**config.mk**
```make
export PLATFORM = asap7
export DESIGN_NAME = pwm_ramp_gen
export DESIGN_NICKNAME = d
export VERILOG_FILES = /design/src/rtl/pwm_ramp_gen.sv
export SDC_FILE = /design/constraint.sdc
export NUM_CORES = 1
export LEC_CHECK = 0
export ABC_AREA = 1
export ABC_CLOCK_PERIOD_IN_PS = 1402
export BUFFER_PORTS_ARGS = -buffer_cell BUFx2_ASAP7_75t_R
export CORE_MARGIN = 3
export CORE_UTILIZATION = 25
export CORNER = WC
export DETAILED_ROUTE_END_ITERATION = 16
export PLACE_DENSITY_LB_ADDON = 0.12
export SLEW_MARGIN = 0
export SYNTH_ARGS = -nofsm -noshare
export SYNTH_HDL_FRONTEND = slang
export SYNTH_SLANG_ARGS = --single-unit
```
**constraint.sdc**
```tcl
# times in ps, capacitances in fF
create_clock -name clk_i -period 1402 [get_ports clk_i]
set_input_delay 140.2 -clock clk_i [delete_from_list [all_inputs] [get_ports clk_i]]
set_output_delay 140.2 -clock clk_i [all_outputs]
set_load 5 [all_outputs]
```
**src/rtl/pwm_ramp_gen.sv**
```systemverilog
// pwm_ramp_gen: ramped-duty PWM driving the RC ramp of the PWM-ramp ADC.
// Define PWM_RAMP_SETTLE_EN to hold pwm_o low for SETTLE_PERIODS periods after each clear.
module pwm_ramp_gen #(
    parameter int NBITS          = 8,
    parameter int PRESCALE_W     = 8,
    parameter int SETTLE_PERIODS = 4
) (
    input  logic                  clk_i,
    input  logic                  rst_ni,
    input  logic                  en_i,
    input  logic                  clear_i,
    input  logic [PRESCALE_W-1:0] prescale_i,
    input  logic [NBITS-1:0]      step_i,
    output logic                  pwm_o,
    output logic [NBITS-1:0]      pwm_dc_o,
    output logic                  period_done_o,
    output logic                  ramp_wrap_o,
    output logic                  busy_o
);

    typedef enum logic [1:0] {
        ST_IDLE   = 2'd0,
        ST_RUN    = 2'd1,
        ST_SETTLE = 2'd2
    } state_t;

    state_t                state;
    logic [PRESCALE_W-1:0] psc;
    logic [NBITS-1:0]      cnt;
    logic [NBITS-1:0]      dc;
    logic                  tick;
    logic                  period_end;
    logic [NBITS:0]        dc_sum;

`ifdef PWM_RAMP_SETTLE_EN
    localparam int SW = $clog2(SETTLE_PERIODS + 1);
    localparam logic [SW-1:0] SETTLE_LAST = SW'(SETTLE_PERIODS - 1);
    logic [SW-1:0] settle_cnt;
`endif

    // The carry bit of dc_sum flags a duty overflow that must wrap to zero.
    assign tick       = (state != ST_IDLE) && (psc == '0);
    assign period_end = tick && (cnt == '1);
    assign dc_sum     = {1'b0, dc} + {1'b0, step_i};
    assign pwm_dc_o   = dc;

    always_ff @(posedge clk_i or negedge rst_ni) begin
        if (!rst_ni) begin
            state         <= ST_IDLE;
            psc           <= '0;
            cnt           <= '0;
            dc            <= '0;
            pwm_o         <= 1'b0;
            period_done_o <= 1'b0;
            ramp_wrap_o   <= 1'b0;
            busy_o        <= 1'b0;
`ifdef PWM_RAMP_SETTLE_EN
            settle_cnt    <= '0;
`endif
        end else begin
            period_done_o <= 1'b0;
            ramp_wrap_o   <= 1'b0;
            pwm_o         <= (state == ST_RUN) && (cnt < dc);
            case (state)
                ST_IDLE: begin
                    if (clear_i) begin
                        dc <= '0;
                    end else if (en_i) begin
                        state  <= ST_RUN;
                        busy_o <= 1'b1;
                    end
                end
                default: begin
                    if (!en_i) begin
                        state  <= ST_IDLE;
                        busy_o <= 1'b0;
                        cnt    <= '0;
                        psc    <= '0;
                        if (clear_i) begin
                            dc <= '0;
                        end
                    end else if (clear_i) begin
                        // Clear aborts the current period: no done or wrap pulse for it.
                        cnt <= '0;
                        psc <= '0;
                        dc  <= '0;
`ifdef PWM_RAMP_SETTLE_EN
                        state      <= ST_SETTLE;
                        settle_cnt <= '0;
`endif
                    end else begin
                        if (tick) begin
                            psc <= prescale_i;
                            cnt <= cnt + NBITS'(1);
                        end else begin
                            psc <= psc - PRESCALE_W'(1);
                        end
                        period_done_o <= period_end;
                        if (period_end) begin
                            if (state == ST_RUN) begin
                                if (dc_sum[NBITS]) begin
                                    dc          <= '0;
                                    ramp_wrap_o <= 1'b1;
                                end else begin
                                    dc <= dc_sum[NBITS-1:0];
                                end
                            end
`ifdef PWM_RAMP_SETTLE_EN
                            else begin
                                if (settle_cnt == SETTLE_LAST) begin
                                    state      <= ST_RUN;
                                    settle_cnt <= '0;
                                end else begin
                                    settle_cnt <= settle_cnt + SW'(1);
                                end
                            end
`endif
                        end
                    end
                end
            endcase
        end
    end

endmodule
```
Yosys cells after proc, flatten, opt, wreduce, memory -nomap -nowiden
Cells that the tools add are included.

Input bits: 20. Register bits after elaboration: 30. Output and inout port bits: 12. Logic and storage cells: 60.

$add $sub $neg: 3. Bitwise logic cells: 1. Order comparisons: 1. Muxes and demuxes: 30. Reductions and logical operators: 9. Equality and inequality tests: 8.

Operators by type and width (count): $mux W8 (13); $mux W1 (13); $add A8 B8 Y9 (1); $add A8 B1 Y8 const B (1); $eq A8 B8 Y1 const B (1); $logic_not A8 Y1 (1); $lt A8 B8 Y1 (1); $mux W2 (4); $ne A4 B1 Y1 const B (2); $sub A8 B1 Y8 const B (1); $ne A2 B2 Y1 const B (2); $reduce_and A2 Y1 (2); $logic_and A1 B1 Y1 (3); $ne A3 B1 Y1 const B (1); $reduce_and A3 Y1 (1); $eq A2 B1 Y1 const B (1); $logic_not A2 Y1 (1); $ne A2 B1 Y1 const B (1); $reduce_bool A2 Y1 (1); $not A1 Y1 (1).

Logic depth before layout (Yosys ltp)
Gate-level depths: netlist (run 1).

Depth in word-level cells: 7. Mapped depth: 10. Gate-level depth less buffers: 10.

Least setup slack after synthesis (run 1)
OpenSTA, ideal clock, no wires.

Kind: register to register. Start point: register dc[0] (netlist: pwm_dc_o[0]). End point: register dc[5] (netlist: pwm_dc_o[5]). Arrival: 507.0 ps. Slack: 858.4 ps. Clock period less this slack: 543.6 ps. Buffers on the path: 0. Required time: 1365.4 ps. Cell stages (with the launch flop): 9. Library setup time: 36.6 ps. Path through: DFFASRHQNx1 > INVx1 > NAND2x1 > FAx1 > FAx1 > OAI21x1 > XNOR2x2 > OA21x2 > OAI21x1.

Word-level cells in the longest chain between the ends: 7.

Ends and longest elaborated chain: start, declared (RTL line 30) `logic [NBITS-1:0] dc;`; start signal, assigned (RTL line 105) `dc <= dc_sum[NBITS-1:0];`; $add A8 B8 Y9 (RTL line 44) `assign dc_sum = {1'b0, dc} + {1'b0, step_i};`; $mux W8 (RTL line 101) `if (dc_sum[NBITS]) begin`; $mux W8 (RTL line 100) `if (state == ST_RUN) begin`; $mux W8 (RTL line 99) `if (period_end) begin`; $mux W8 (RTL line 82) `end else if (clear_i) begin`; $mux W8 (RTL line 74) `if (!en_i) begin`; $mux W8 (RTL line 64) `case (state)`.

No other way between the ends. The select of a mux whose other input is x is not followed. A chain may end at the register's enable or synchronous reset.

==> flow_summary.ini, run 1 <==
[power_and_ir_drop]
ir_worst_vdd_mv = 0.458
power.density_nw_per_um2 = 1380
power.leakage_nw = 409

[logic_synthesis]
syn_area_per_cell_um2 = 0.131
yosysSeqAreaShare = 0.309
yosys_warnings = 1
synthDistinctLibCells = 36
synth-simple-area-share = 0.264
synth-xor-area-share = 0.0793
postSynthCellCount = 262
synth_compound_area_frac = 0.240
synth_comb_area_leader = simple AND/OR/NAND/NOR gates
ys_ff_latch = 28
netlist_area_um2 = 34.4
yosys.area_share.adder = 0.0195

[sta]
fmax_mhz = 1650
layout_min_cycle_time_ps = 605
max_slew_margin = 0.372
period_share = 0.431
skew_ps = 6.41
worst_slew_pin_slew_ps = 201
rsz0062_at_grt = false
report.final.slew_viol_count = 0
finalSetupTns_ps = 0
finalSetupViolations = 0
finalHoldViolations = 0

[die]
initial_core_util = 0.260
die_h_um = 17.7
core_area_um2 = 132
num_io_pins = 32
die_area_um2 = 314
rows = 42
die_w_um = 17.7

[global_routing]
grtUsageTotal = 0.0291
grt_pass1_wl_um = 1180
grt_pass1_vias = 2201
grt_overflow = 0
grt_max_degree = 29

[place]
gp_congestion = 0.512
dp_cells = 399
port_buffers = 31
dpl.hpwl_um = 610

[worst_hold_path]
hp-start = prescale_i[0]
min_to = psc[0]
holdCritPathClass = in2reg
holdPathStages = 3

[finish]
mostFrequentLayoutCell = INVx1
n_fill_cell = 662
synthToLayoutAreaGrowth_pct = 16.0
layout_common_cells = 37 x INVx1, 35 x NAND2x1, 32 x BUFx2
drive_gt1_frac = 0.288
final_cells = 403
diodes = 0
fin_nets = 342

[routing]
drt_iter0_markers = 43
via_per_inst = 5.68
drt_drc_violations_left = 0
dr_total_vias = 2291
first_pass_iters = 4
drt-total-wl_um = 739
wl_per_cell_um = 1.83
ant_nets = 0

[setup_path]
timing.rr.end = pwm_dc_o[1]
cp_data_required_time_ps = 1452
reg2reg_depth = 7
worstSetupPathType = reg2reg
cp_max_fo = 15
critPathLaunchType = register
cp.arrival_ps = 655
r2r_start = busy_o
crit_path_end_kind = register
rrSetupSlack_ps = 797

[cts]
cts_max_level = 1
cts_setup_buffers = 0
cts.sinks = 28
numCtsBuffers = 3
clk_latency_ps = 83
cts_max_path_buffers = 2
cts_root_buffer = BUFx4
cts_tree = done
clk_pin_slew_ps = 49
holdBufCountCts = 0
post_cts_resized = 0

[flow_run]
cap_viol_max_count = 0

[outcome]
status = finished, final reports clean
-- registers in the layout, indices dropped and copies added, names as in the netlist --
name           count
cnt                8
psc                8
pwm_dc_o           8
busy_o             1
period_done_o      1
pwm_o              1
ramp_wrap_o        1
-- synth_stat cells (all sizes together) --
cell type,instances,area (um^2)
INV,45,2.17
NAND2,40,3.79
DFFASRHQN,28,10.6
NOR2,26,2.39
OAI21,22,2.57
AOI21,14,1.63
OA21,14,1.43
AO21,10,0.875
XOR2,10,1.60
OAI22,9,1.31
OR3,9,0.787
XNOR2,7,1.12
BUF,6,0.831
AND3,4,0.350
NAND3,3,0.612
NOR3,3,0.744
AND2,2,0.175
FA,2,0.408
MAJ,2,0.262
AND4,1,0.117
AO22,1,0.131
AOI211,1,0.175
OA211,1,0.117
OR2,1,0.117
TIEHI,1,0.0437
-- per-layer routing --
metal,wire length [um],up-vias,track usage
M7,0,-,0
M6,0,0,0
M5,27,0,0.00894
M4,52,20,0.0144
M3,335,59,0.0534
M2,324,1292,0.0655
M1,-,920,-
-- where the power goes --
| part | internal [mW] | total [mW] | switching, mW |
|---|---|---|---|
| clock | 0.00331 | 0.00948 | 0.00617 |
| combinational | 0.0110 | 0.0269 | 0.0155 |
| sequential | 0.0150 | 0.0186 | 0.00355 |
| total | 0.0293 | 0.0549 | 0.0252 |
-- worst max path at each step --
stage                           start          end  cells after the start
after floorplan           pwm_dc_o[0]  pwm_dc_o[5]                      8
after global placement         busy_o  pwm_dc_o[0]                      7
after detailed placement       busy_o  pwm_dc_o[1]                      7
after CTS                      busy_o  pwm_dc_o[1]                      7
after global routing           busy_o  pwm_dc_o[2]                      7
final                          busy_o  pwm_dc_o[1]                      7
-- metrics by stage --
stage	setup slack (ps)	util	power [mW]	hold slack [ps]	area, um^2
finish	797	0.302	0.0549	82.5	39.9
global route	773	0.302	0.0578	79.3	39.9
CTS	798	0.302	0.0557	81.1	39.9
detailed placement	804	0.299	0.0462	82.9	39.5
global placement	817	0.299	0.0463	84.8	39.5
floorplan	858	-	0.0421	78.3	35.6
-- worst max-delay path, cell delays in order (launching register included) --
cell and delay, ps:
DFFASRHQNx1 160, INVx4 62, AND3x1 104, INVx1 64
AOI21x1 28, BUFx2 92, NAND2x1 36, OAI21x1 17
-- final cells by class --
type                       instances  area (um^2)  share of cell area
clock buffer                       3        0.306             0.00768
timing repair buffer              32         2.33              0.0585
sequential                        28         10.6               0.266
inverter                          45         2.17              0.0545
clock inverter                     1       0.0729             0.00183
tap                               84         2.45              0.0614
tie                               28         1.22              0.0307
multi-input combinational        182         20.7               0.519
-- cells by family (layout without fill, tap and decap cells) --
kind of cell               Yosys count  in the layout
and+or+nand+nor                     89             89
AOI/OAI and AO/OA                   72             72
buffers and inverters               51             81
DFF                                 28             28
xor gates and xnor gates            17             17
adders and majority gates            4              4
other                                1             28
No activity file was read; power rests on OpenSTA's default activity.
==> run 2: changes to the inputs <==
ABC_CLOCK_PERIOD_IN_PS = 560   (was 1402)
clock period = 560 ps   (was 1402 ps; I/O delays follow)
==> run 2 against run 1 <==
Effect of this change:
- sequential share of layout area shrank 0.63 points
- first-iteration DRC count fell by 4.7%
- critical endpoint is now psc[5]
- via count is 0.65% higher
- critical path depth stayed put
- fmax increased by 25%
- flip-flop and latch count unchanged
- global-route usage hardly changed
- final area up 2.4%
- utilization increased by 0.73 points
==> flow_summary.ini, run 2 (same netlist as run 1, synthesis figures left out) <==
[power_and_ir_drop]
ir_worst_vdd_mv = 0.912
power.density_nw_per_um2 = 3400
power.leakage_nw = 425
total_power_mw = 0.139

[cts]
cts_tree = done
cts.sinks = 28
cts_max_path_buffers = 2
clk_latency_ps = 83
cts_setup_buffers = 0
cts_max_level = 1
numCtsBuffers = 3
clk_pin_slew_ps = 49
holdBufCountCts = 8
cts_root_buffer = BUFx4
post_cts_resized = 0

[routing]
drt-total-wl_um = 745
drt_drc_violations_left = 0
m4_length_um = 49
wl_m3_um = 336
wl_per_cell_um = 1.79
drt_iter0_markers = 41
first_pass_iters = 4
ant_nets = 0
wl_m2_um = 336
via_per_inst = 5.54
dr_total_vias = 2306

[finish]
mostFrequentLayoutCell = BUFx2
final_cells = 416
layout_common_cells = 44 x BUFx2, 37 x INVx1, 35 x NAND2x1
multi_input_area_um2 = 20.7
fin_util = 0.309
fin_nets = 355
synthToLayoutAreaGrowth_pct = 18.8
diodes = 0
regArea_um2 = 10.6
n_fill_cell = 693
drive_gt1_frac = 0.316

[setup_path]
slowest_delay_ps = 131
cp_slowest_cell = DFFASRHQNx1
setup.worst_path.start = psc[0]
worstSetupPathType = reg2reg
cp_cell_sequence = NAND2x2 > NOR3x2 > NAND3x2 > NOR2x1 > NAND2x1 > NOR2x1 > OAI22x1
rrSetupSlack_ps = 76
r2r_start = psc[0]
timing.rr.end = psc[5]
cp_max_fo = 11
cp_data_required_time_ps = 615
crit_path_end_kind = register
critPathLaunchType = register
reg2reg_depth = 7
cp.arrival_ps = 540
cp_common_cell = NOR2x1

[sta]
fin_ws_ps = 75.6
max_slew_margin = 0.351
finalSetupTns_ps = 0
finalSetupViolations = 0
report.final.slew_viol_count = 0
worst_slew_pin_slew_ps = 208
layout_min_cycle_time_ps = 484
skew_ps = 5.88
period_share = 0.865
fmax_mhz = 2060
finalHoldViolations = 0
rsz0062_at_grt = false

[die]
rows = 42
die_h_um = 17.7
core_area_um2 = 132
die_area_um2 = 314
initial_core_util = 0.260
num_io_pins = 32
die_w_um = 17.7

[place]
dp_cells = 404
port_buffers = 31
gp_congestion = 0.521
dpl.hpwl_um = 603
dp_slack_ps = 73.9

[global_routing]
grt_overflow = 0
grt_pass1_vias = 2239
grtUsageTotal = 0.0294
busiest_layer = M2
grt_pass1_wl_um = 1190
grtUsagem3 = 0.0528
globalRoutem2Util = 0.0676
grtUsagem4 = 0.0142
grt_max_degree = 29

[worst_hold_path]
holdCritPathClass = in2async

[outcome]
status = finished, final reports clean

[flow_run]
cap_viol_max_count = 0
-- run 2: cell types whose count changed in the layout (fill, tap and decap cells not counted), sizes merged --
cell,delta
BUF,+13
-- run 2: critical path: cells and delay by family, from the launching register on --
| family | cells | cell delay (ps) |
|---|---|---|
| AOI/OAI and AO/OA | 1 | 26 |
| DFF | 1 | 131 |
| and+or+nand+nor | 6 | 297 |
-- run 2: area by class of cell --
type | count | area share
clock buffer | 3 | 0.00749
timing repair buffer | 45 | 0.0807
inverter | 45 | 0.0532
multi-input combinational | 182 | 0.507
tie | 28 | 0.0300
sequential | 28 | 0.260
tap | 84 | 0.0600
clock inverter | 1 | 0.00178
-- run 2: worst max-delay path by stage --
stage | end | slack (ps) | depth (start not counted)
after detailed placement | psc[1] | 74 | 7
final | psc[5] | 76 | 7
after CTS | psc[1] | 72 | 7
after global placement | pwm_dc_o[2] | 74 | 9
after global routing | psc[6] | 46 | 7
after floorplan | pwm_dc_o[5] | 16 | 8
-- run 2: metal layers --
| layer | part of all wire | up-vias |
|---|---|---|
| M6 | 0 | 0 |
| M3 | 0.45 | 64 |
| M4 | 0.066 | 20 |
| M7 | 0 | - |
| M5 | 0.030 | 0 |
| M2 | 0.45 | 1277 |
| M1 | - | 945 |
-- run 2: where the power goes --
group | internal (mW) | switching [mW]
Sequential | 0.0375 | 0.00854
Combinational | 0.0288 | 0.0396
Clock | 0.00828 | 0.0156
Total | 0.0746 | 0.0637
-- run 2: stage by stage --
stage / hold WS (ps) / cell area [um^2]
detailed placement: 82.7 / 39.9
floorplan: 27.8 / 35.6
finish: 4.72 / 40.9
global route: 9.25 / 40.9
CTS: 7.12 / 40.9
global placement: 83.0 / 39.9
